`src/rtl/mdu_pkg.sv`:
```
// mdu_pkg: shared states, opcodes and default width for the multiply/divide unit
package mdu_pkg;
  localparam int MDU_WIDTH = 32;
  localparam logic MDU_OP_MULT = 1'b0;
  localparam logic MDU_OP_DIV = 1'b1;
  typedef enum logic [2:0] {S_IDLE, S_MULT, S_DIV, S_FIX, S_DONE} mdu_state_t;
endpackage

```
`src/rtl/mdu_div_step.sv`:
```
// mdu_div_step: one combinational restoring-division step on unsigned magnitudes
module mdu_div_step #(
  parameter int WIDTH = 32
) (
  input  logic [WIDTH-1:0] rem,
  input  logic [WIDTH-1:0] quo,
  input  logic [WIDTH-1:0] dvs,
  output logic [WIDTH-1:0] rem_next,
  output logic [WIDTH-1:0] quo_next
);
  logic [WIDTH:0] diff;
  // Bit WIDTH of the difference is the borrow: remainder < divisor keeps it below 2^WIDTH
  assign diff = {rem, quo[WIDTH-1]} - {1'b0, dvs};
  assign rem_next = diff[WIDTH] ? {rem[WIDTH-2:0], quo[WIDTH-1]} : diff[WIDTH-1:0];
  assign quo_next = {quo[WIDTH-2:0], ~diff[WIDTH]};
endmodule

```
`src/rtl/mult_div_unit.sv`:
```
// mult_div_unit: multi-cycle signed Booth multiply / restoring divide writing HI/LO
module mult_div_unit import mdu_pkg::*; #(
  parameter int WIDTH = MDU_WIDTH
) (
  input  logic             clock,
  input  logic             reset,
  input  logic             start,
  input  logic             op,
  input  logic [WIDTH-1:0] a,
  input  logic [WIDTH-1:0] b,
  output logic             busy,
  output logic             done,
  output logic             div_zero,
  output logic [WIDTH-1:0] hi,
  output logic [WIDTH-1:0] lo
);
  localparam int CW = $clog2(WIDTH) + 1;
  mdu_state_t state;
  logic [CW-1:0] cnt;
  logic [WIDTH:0] acc_hi, m_ext, booth_sum;
  logic [WIDTH-1:0] acc_lo, m, a_mag, b_mag, rem_next, quo_next, quo_fix, rem_fix;
  logic q, op_r, neg_q, neg_r;
  assign a_mag = a[WIDTH-1] ? -a : a;
  assign b_mag = b[WIDTH-1] ? -b : b;
  // Upper accumulator carries one guard bit so subtracting the most negative multiplicand cannot overflow
  assign m_ext = {m[WIDTH-1], m};
  assign booth_sum = {acc_lo[0], q} == 2'b01 ? acc_hi + m_ext :
                     {acc_lo[0], q} == 2'b10 ? acc_hi - m_ext : acc_hi;
  assign quo_fix = neg_q ? -acc_lo : acc_lo;
  assign rem_fix = neg_r ? -acc_hi[WIDTH-1:0] : acc_hi[WIDTH-1:0];
  mdu_div_step #(.WIDTH(WIDTH)) u_step (
    .rem(acc_hi[WIDTH-1:0]),
    .quo(acc_lo),
    .dvs(m),
    .rem_next(rem_next),
    .quo_next(quo_next)
  );
  always_ff @(posedge clock or negedge reset)
    if (!reset) begin
      state <= S_IDLE;
      cnt <= '0;
      acc_hi <= '0;
      acc_lo <= '0;
      m <= '0;
      q <= 1'b0;
      op_r <= 1'b0;
      neg_q <= 1'b0;
      neg_r <= 1'b0;
      busy <= 1'b0;
      done <= 1'b0;
      div_zero <= 1'b0;
      hi <= '0;
      lo <= '0;
    end else begin
      case (state)
        S_IDLE: if (start) begin
          cnt <= CW'(WIDTH);
          busy <= 1'b1;
          op_r <= op;
          q <= 1'b0;
          acc_hi <= '0;
          neg_q <= a[WIDTH-1] ^ b[WIDTH-1];
          neg_r <= a[WIDTH-1];
          if (op == MDU_OP_MULT) begin
            m <= a;
            acc_lo <= b;
            div_zero <= 1'b0;
            state <= S_MULT;
          end else if (b == '0) begin
            div_zero <= 1'b1;
            done <= 1'b1;
            state <= S_DONE;
          end else begin
            m <= b_mag;
            acc_lo <= a_mag;
            div_zero <= 1'b0;
            state <= S_DIV;
          end
        end
        S_MULT: begin
          acc_hi <= {booth_sum[WIDTH], booth_sum[WIDTH:1]};
          acc_lo <= {booth_sum[0], acc_lo[WIDTH-1:1]};
          q <= acc_lo[0];
          cnt <= cnt - CW'(1);
          state <= cnt == CW'(1) ? S_FIX : S_MULT;
        end
        S_DIV: begin
          acc_hi <= {1'b0, rem_next};
          acc_lo <= quo_next;
          cnt <= cnt - CW'(1);
          state <= cnt == CW'(1) ? S_FIX : S_DIV;
        end
        S_FIX: begin
          hi <= op_r == MDU_OP_DIV ? rem_fix : acc_hi[WIDTH-1:0];
          lo <= op_r == MDU_OP_DIV ? quo_fix : acc_lo;
          done <= 1'b1;
          state <= S_DONE;
        end
        S_DONE: begin
          done <= 1'b0;
          busy <= 1'b0;
          state <= S_IDLE;
        end
        default: state <= S_IDLE;
      endcase
    end
endmodule

```
`config.mk`:
```
export PLATFORM = ihp-sg13g2
export DESIGN_NAME = mult_div_unit
export DESIGN_NICKNAME = d
export VERILOG_FILES = /design/src/rtl/mdu_pkg.sv /design/src/rtl/mdu_div_step.sv /design/src/rtl/mult_div_unit.sv
export SDC_FILE = /design/constraint.sdc
export NUM_CORES = 1
export LEC_CHECK = 0
export BUFFER_PORTS_ARGS = -buffer_cell sg13g2_buf_2
export CORE_MARGIN = 22
export CORE_UTILIZATION = 65
export DETAILED_ROUTE_END_ITERATION = 6
export PLACE_DENSITY = 0.86
export SETUP_SLACK_MARGIN = 0.1
export SYNTH_ARGS = -nofsm -noshare
export SYNTH_HDL_FRONTEND = slang
export SYNTH_SLANG_ARGS = --single-unit
export TNS_END_PERCENT = 50
```
`constraint.sdc`:
```
create_clock -name clock -period 7.85 [get_ports clock]
set_input_delay 0.3925 -clock clock [delete_from_list [all_inputs] [get_ports clock]]
set_output_delay 0.3925 -clock clock [all_outputs]
set_load 0.005 [all_outputs]
```
Word level (Yosys, flattened, before mapping)
Cells that the tools add are included.
Cells by class
  reductions and logical operators: 16
  add/sub/neg operators: 8
  multiplexer cells: 35
  eq/ne operators: 12
  bitwise operators: 2
Operators by type and width (count)
  two-way mux 32 bit: 12
  negator 32 bit: 4
  two-way mux 33 bit: 3
  one-hot mux 33 bit (3 select lines): 1
  one-hot mux 32 bit (3 select lines): 1
  adder 33 bit: 1
  subtractor 33 x 32 -> 33 bit: 1
  subtractor 33 bit: 1
  zero test 32 bit: 1
  one-hot mux 3 bit (4 select lines): 1
  one-hot mux 6 bit (2 select lines): 1
  AND reduction 2 bit: 5
  two-way mux 3 bit: 3
  two-way mux 1 bit: 8
  != test 2 bit (second input constant): 4
  == test 3 x 2 -> 1 bit (second input constant): 2
  == test 6 x 1 -> 1 bit (second input constant): 1
  two-way mux 6 bit: 1
  AND reduction 3 bit: 2
  nonzero test 2 bit: 3
  nonzero test 3 bit: 2
  subtractor 6 x 1 -> 6 bit (second input constant): 1
  one-hot mux 1 bit (2 select lines): 2
  AND reduction 4 bit: 1
  other kinds (11): 11
Storage, ports and cells
  bits of input ports: 68
  register bits: 177

Depth between registers and ports, before layout
Gate-level depths: netlist (run 1).
  word-level depth: 6
  depth in mapped cells: 23
  mapped depth without buffers: 15

Cells and area by module
A second synthesis (run 1) with hierarchy kept.
Unflattened totals
  cell total of the unflattened synthesis: 2960
  area total of the unflattened synthesis: 35512.9 sq um
Modules (own cells, without submodules)
  mult_div_unit: cells an instance 2080, instances 1, area each 26771.7 sq um
  mdu_div_step: cells an instance 880, instances 1, area each 8741.2 sq um

Worst setup path after synthesis (run 1)
No wires, ideal clock.
  path kind: input -> register
  start point: input port b[2]
  end point: register acc_lo[0]
  path buffers: 8
  data arrival time: 3.087 ns
  data required time: 7.728 ns
  library setup time: 0.122 ns
  setup slack: 4.640 ns
  stages on the path: 22
  cell sequence: buf_2 > or4_1 > buf_2 > nor4_2 > nand4_1 > nor3_2 > nand3b_1 > or3_1 > or4_1 > buf_2 > or3_1 > or2_1 > or2_1 > buf_4 > or3_1 > buf_4 > or2_1 > buf_4 > o21ai_1 > buf_8 > buf_8 > mux2_1
Between the ends
  word-level cells in the longest chain between the ends: 3
RTL lines
  start: declaration: line mult_div_unit.sv:10  | input logic [WIDTH-1:0] b,
  zero test 32 bit: line mult_div_unit.sv:69  | end else if (b == '0) begin
  != test 3 bit (no source line)
  AND reduction 3 bit (no source line)
  end signal: assignment: line mult_div_unit.sv:75  | acc_lo <= a_mag;
  end signal: assignment: line mult_div_unit.sv:82  | acc_lo <= {booth_sum[0], acc_lo[WIDTH-1:1]};
  end signal: assignment: line mult_div_unit.sv:89  | acc_lo <= quo_next;
  end: declaration: line mult_div_unit.sv:21  | logic [WIDTH-1:0] acc_lo, m, a_mag, b_mag, rem_next, quo_next, quo_fix, rem_fix;
Every way passes these cells.
A chain may end at the register's enable or synchronous reset.

Final worst setup path (run 1)
  start point: register acc_hi[2]
  end point: register acc_hi[9]
Between the ends
  word-level cells in the longest chain between the ends: 4
  elaborated cells between the ends (all ways): 7
  those cells by class: add/sub (3); mux (4)
RTL lines
  start: declaration: line mult_div_unit.sv:20  | logic [WIDTH:0] acc_hi, m_ext, booth_sum;
  start signal: assignment: line mult_div_unit.sv:81  | acc_hi <= {booth_sum[WIDTH], booth_sum[WIDTH:1]};
  start signal: assignment: line mult_div_unit.sv:88  | acc_hi <= {1'b0, rem_next};
  subtractor 33 bit: line mult_div_unit.sv:28  | {acc_lo[0], q} == 2'b10 ? acc_hi - m_ext : acc_hi;
  two-way mux 33 bit: line mult_div_unit.sv:28
  two-way mux 33 bit: line mult_div_unit.sv:27  | assign booth_sum = {acc_lo[0], q} == 2'b01 ? acc_hi + m_ext :
  one-hot mux 33 bit (3 select lines) *: line mult_div_unit.sv:55  | case (state)
Every way passes the cells marked *; elsewhere a longest branch is shown, timed or not.

==> reports/metrics.cfg, run 1 <==
[sta]
max_freq_mhz = 268.5
worstMarginPinSlew_ps = 559.6
finalSetupViolCount = 0
tns_ps = 0
min_period_over_period_pct = 47.44
slew_headroom_pct = 77.68
drv_fanout = 1
min_period_ps = 3724
rsz0062_at_grt = no
maxSlewViolCount = 0
skew_ps = 9.614
hold_viol = 0

[synth]
ys.flop_type = dfrbpq_1
avgSynthCellArea_um2 = 12.34
syn_inst = 2378
seq_area_frac_synth_pct = 29.55
yosysWarnings = 1
synth_cell_types = 31
netlist_area_um2 = 29350
syn_nets = 2446
synth_seq_cells = 177

[critical_path]
worstPathCellList = buf_1, a221oi_1, a221oi_1, or4_1, nand3_1, a21oi_1, nor4_1, o21ai_1, a221oi_1, nor4_1, nor4_1, or3_1, buf_1, buf_1, a21oi_1, xnor2_1, o21ai_1
critPathMaxFanout = 8
cp.required_ps = 8080
slowest_stage = a221oi_1
cp.depth = 17
path_class = reg -> reg
cpLargestDelayFamily = simple AND/OR/NAND/NOR gates
worst-path-buf-inv = 3
start_kind = register
r2r_cells = 17
cpPeakStageDelay_ps = 440
critPathCaptureType = register
worstPathArrival_ps = 3950
r2r_setup_slack_ps = 4130

[route]
drt-total-wl_um = 68740
drcViolationCount = 0
ant_nets = 0
vias = 17490
routed-wl-metal3_um = 29240
wl_metal4_um = 7265
wl_per_cell_um = 27.66
vias_per_cell = 7.038
wl_metal2_um = 31930
drt_iter0_drc = 1649
dr.pass1.iters = 5

[placement]
gp_congestion = 0.5390
io_buffers = 134
dpl.hpwl_um = 53860
dp_cells = 2421
placed_cell_area_um2 = 29720

[power]
peakVddDrop_v = 0.005370
p_leak_nw = 1038
p_per_area_nw_per_um2 = 194.0
total_power_mw = 6.073

[clock_tree]
cts_buffers = 49
htree_levels = 5
postCtsSetupBuffers = 0
cts_tree = built
clkTransAtPathRegs_ps = 40
cts_hold_buf = 0
clk_latency_ps = 380
post_cts_resized = 0
numClockSinks = 177
clockBufferDepth = 3
cts_root_buf = buf_8

[global_routing]
grt_antenna_before_repair = 0
grt_pass1_vias = 16160
grt_max_degree = 17
grt_pass1_wl_um = 107200
grt_overflow = 0
grt_usage_pct = 13.58

[cells_and_area]
final_cell_mix = o21ai_1 (339), nand2_1 (286), buf_1 (223)
drive_gt1_share_pct = 7.525
layout_commonest_cell = o21ai_1
syn_to_final_growth_pct = 6.677
fin_area_um2 = 31310
fill_cells = 2188
fin_cells = 2485
antennaDiodeCount = 0
num-nets-final = 2540

[floorplanning]
num_io_pins = 135
rows = 56
die_h_um = 256.5
die-area_um2 = 65780
die_w_um = 256.5
nWellTaps = 0
core-area_um2 = 44910
start_util_pct = 65.35

[flow_run]
max_cap_viol_count = 0

[run_status]
violations = fanout limit
status = finished with violations

[worst_hold_path]
hold_class = in -> reg
min_path_cells = 3

## routing by layer
layer / track usage [%] / share of wire (%) / up-vias
Metal5: 0 / 0.44 / -
Metal4: 1.558 / 11 / 39
Metal1: - / - / 8335
Metal2: 33.97 / 46 / 8006
Metal3: 20.45 / 43 / 1110
## state kept, by name (all words and copies together) (netlist names)
| name | count |
|---|---|
| acc_hi | 33 |
| acc_lo | 32 |
| busy | 1 |
| cnt | 6 |
| div_zero | 1 |
| done | 1 |
| hi | 32 |
| lo | 32 |
| m | 32 |
| neg_q | 1 |
| neg_r | 1 |
| op_r | 1 |
| q | 1 |
| state | 3 |
## power by group
group          switching, mW  total [mW]  internal [mW]
Clock                  0.319       0.931          0.611
Sequential             0.272        2.05           1.77
Combinational           1.88        3.09           1.21
## Yosys cell counts, types with 5 or more instances
cell      instances  area share [%]
a221oi_1         44             2.2
buf_1           275             6.8
nand2_1         286             7.1
buf_2            27            0.83
inv_1           103             1.9
or2_1            29            0.90
nand4_1          13            0.48
o21ai_1         339              10
xor2_1           74             3.7
a21o_1           33             1.4
nand3b_1         14            0.61
a22oi_1         100             3.7
xnor2_1         149             7.4
and3_1            9            0.39
and2_1           21            0.65
a21oi_1         203             6.3
nor2b_1          41             1.3
buf_4             7            0.35
buf_8             5            0.40
nand2b_1         48             1.5
dfrbpq_1        177              30
nand3_1          35             1.1
or3_1            15            0.65
or4_1             8            0.40
nor3_1           55             1.7
nor4_1           26            0.96
nor2_1          202             5.0
mux2_1           33             2.0
## kinds of logic after synthesis
logic type,count (synthesis),synth area share [%]
buffers and inverters,417,10.29
xor gates and xnor gates,223,11.03
DFF,177,29.55
AOI/OAI and AO/OA,719,24.06
and+or+nand+nor,809,23.03
muxes,33,2.040
## worst reg2reg max path, delay by kind of cell (launching register included)
family	cells	stage delay, ps
AOI/OAI and AO/OA	7	1310
xor gates and xnor gates	1	110
buffers and inverters	3	600
DFF	1	220
and+or+nand+nor	6	1330
## area by class of cell
type                       instances  area [µm²]  area share, %
clock buffer                      49        1504          4.804
multi-input combinational       1784       17660          56.40
inverter                         103       560.7          1.791
sequential                       177        8671          27.70
timing repair buffer             357        2834          9.052
clock inverter                    15       81.65         0.2608
## stage by stage
step / utilization (%) / setup slack, ps / hold WS [ps]
CTS: 69.71 / 4194 / 230.9
floorplan: - / 4640 / 268.9
global route: 69.71 / 3781 / 229.1
detailed placement: 66.18 / 4139 / 274.6
global placement: 66.18 / 4214 / 270.2
finish: 69.71 / 4126 / 258.1
## final timing paths
check                            endpoint      start
worst min register to register     hi[19]     hi[19]
worst max-delay path            acc_hi[9]  acc_hi[2]
worst min-delay path                m[20]      a[20]
min in group asynchronous          lo[30]      reset
max in group asynchronous          hi[11]      reset
worst max register to register  acc_hi[9]  acc_hi[2]
Note: power is estimated with default switching activity, not from simulation.
==> run 2: changes to the inputs <==
CORE_UTILIZATION = 63   (was 65)
PLACE_DENSITY = 0.84   (was 0.86)
clock period = 3.65 ns   (was 7.85 ns; I/O delays follow)
==> run 2 against run 1 <==
Effect of this change: the run still ends with fanout limit unresolved; worst hold slack lost 220 ps; core utilization shrank 0.70 points; critical path depth is the same; via count grew 0.21%; final area grew 0.56%; critical path type unchanged; highest routed layer unchanged.
==> reports/metrics.cfg, run 2 (synthesis results as in run 1) <==
[critical_path]
cp.required_ps = 3900
path_class = reg -> reg
start_kind = register
worstPathArrival_ps = 3560
critPathCaptureType = register
critPathMaxFanout = 8

[global_routing]
grt_overflow = 0
grt_usage_pct = 13.32
grt_max_degree = 17
grt_pass1_wl_um = 109100
grt_pass1_vias = 16400
grt_antenna_before_repair = 0

[floorplanning]
num_io_pins = 135
start_util_pct = 64.33
rows = 56
die_w_um = 259.8
die_h_um = 259.8
core-area_um2 = 45620
die-area_um2 = 67510
nWellTaps = 0

[cells_and_area]
drive_gt1_share_pct = 7.668
largest-register = acc_hi
fin_area_um2 = 31480
layout_commonest_cell = o21ai_1
num-nets-final = 2559
antennaDiodeCount = 0
syn_to_final_growth_pct = 7.277
largest_reg_flops = 33
final_cell_mix = o21ai_1 (339), nand2_1 (286), buf_1 (237)
final_util_pct = 69.01

[sta]
skew_ps = 9.451
timing.hold.ws_ps = 34.42
drv_fanout = 1
slew_headroom_pct = 67.40
maxSlewViolCount = 0
rsz0062_at_grt = no
tns_ps = 0
worstMarginPinSlew_ps = 817.5
max_freq_mhz = 301.4
hold_viol = 0
min_period_over_period_pct = 90.90
finalSetupViolCount = 0
min_period_ps = 3318

[route]
drt-total-wl_um = 70460
wl_per_cell_um = 28.14
drt_iter0_drc = 1385
dr.pass1.iters = 5
vias = 17530
ant_nets = 0
wl_metal4_um = 6477
wl_metal2_um = 32580
vias_per_cell = 6.999
drcViolationCount = 0
routed-wl-metal3_um = 30950

[clock_tree]
clockBufferDepth = 3
clk_latency_ps = 380
numClockSinks = 177
htree_levels = 5
cts_root_buf = buf_8
cts_buffers = 49
cts_tree = built
clkTransAtPathRegs_ps = 30
cts_hold_buf = 0
post_cts_resized = 0

[power]
p_leak_nw = 1060
p_per_area_nw_per_um2 = 418.5
peakVddDrop_v = 0.01025

[placement]
placed_cell_area_um2 = 29890
io_buffers = 134
dpl.hpwl_um = 55380
gp_congestion = 0.5831

[worst_hold_path]
hold_class = in -> reg

[run_status]
violations = fanout limit
status = finished with violations

[flow_run]
max_cap_viol_count = 0

run 2: stage by stage:
step,std cells,setup WS (ps),total power [mW]
2_1_floorplan,2378,650.4,9.376
3_3_place_gp,2439,403.1,10.71
3_5_place_dp,2439,296.8,10.94
4_1_cts,2503,302.7,13.00
5_1_grt,2504,171.6,13.97
6_report,2504,332.2,13.18
run 2: path summary, 6_finish.rpt:
| check | from | to | slack (ps) | cells after the start |
|---|---|---|---|---|
| min in group asynchronous | reset | lo[12] | 70 | 1 |
| max in group asynchronous | reset | acc_hi[13] | 2470 | 5 |
| worst min register to register | hi[26] | hi[26] | 280 | 2 |
| worst min-delay path | a[15] | m[15] | 30 | 3 |
| worst max register to register | m[1] | acc_hi[25] | 330 | 17 |
| worst max-delay path | m[1] | acc_hi[25] | 330 | 17 |
run 2: area by class of cell:
type,instances,area (µm²)
multi-input cells,1784,17660
clock buffers,49,1504
flip-flops and latches,177,8671
clock inverters,15,81.65
inverters,103,560.7
repair buffers,376,3010
fillers,2324,14140
run 2: report_power, final:
group / switching (mW) / internal (mW)
registers: 0.592 / 3.82
logic: 4.09 / 2.67
clock network: 0.692 / 1.31
total: 5.37 / 7.80
run 2: worst max-delay path: stages (launching register included):
cell	delay (ps)
dfrbpq_1	260
inv_1	120
a221oi_1	200
a221oi_1	140
or4_1	250
nand3_1	90
a21oi_1	130
nor4_1	370
o21ai_1	160
a221oi_1	170
buf_2	140
nor3_1	60
nor4_1	250
or3_1	340
buf_1	180
a21oi_1	110
xnor2_1	120
o21ai_1	90
run 2: metal layers:
layer,up-vias,track usage [%],part of all wire [%]
Metal5,-,0.1112,0.65
Metal4,53,1.148,9.2
Metal3,1081,20.91,44
Metal2,8017,32.43,46
Metal1,8375,-,-
run 2: repair_timing:
item                                   4_1_cts  5_1_grt
setup endpoints to repair                    0       29
setup buffers                                0        1
endpoints found under the hold margin        0        0
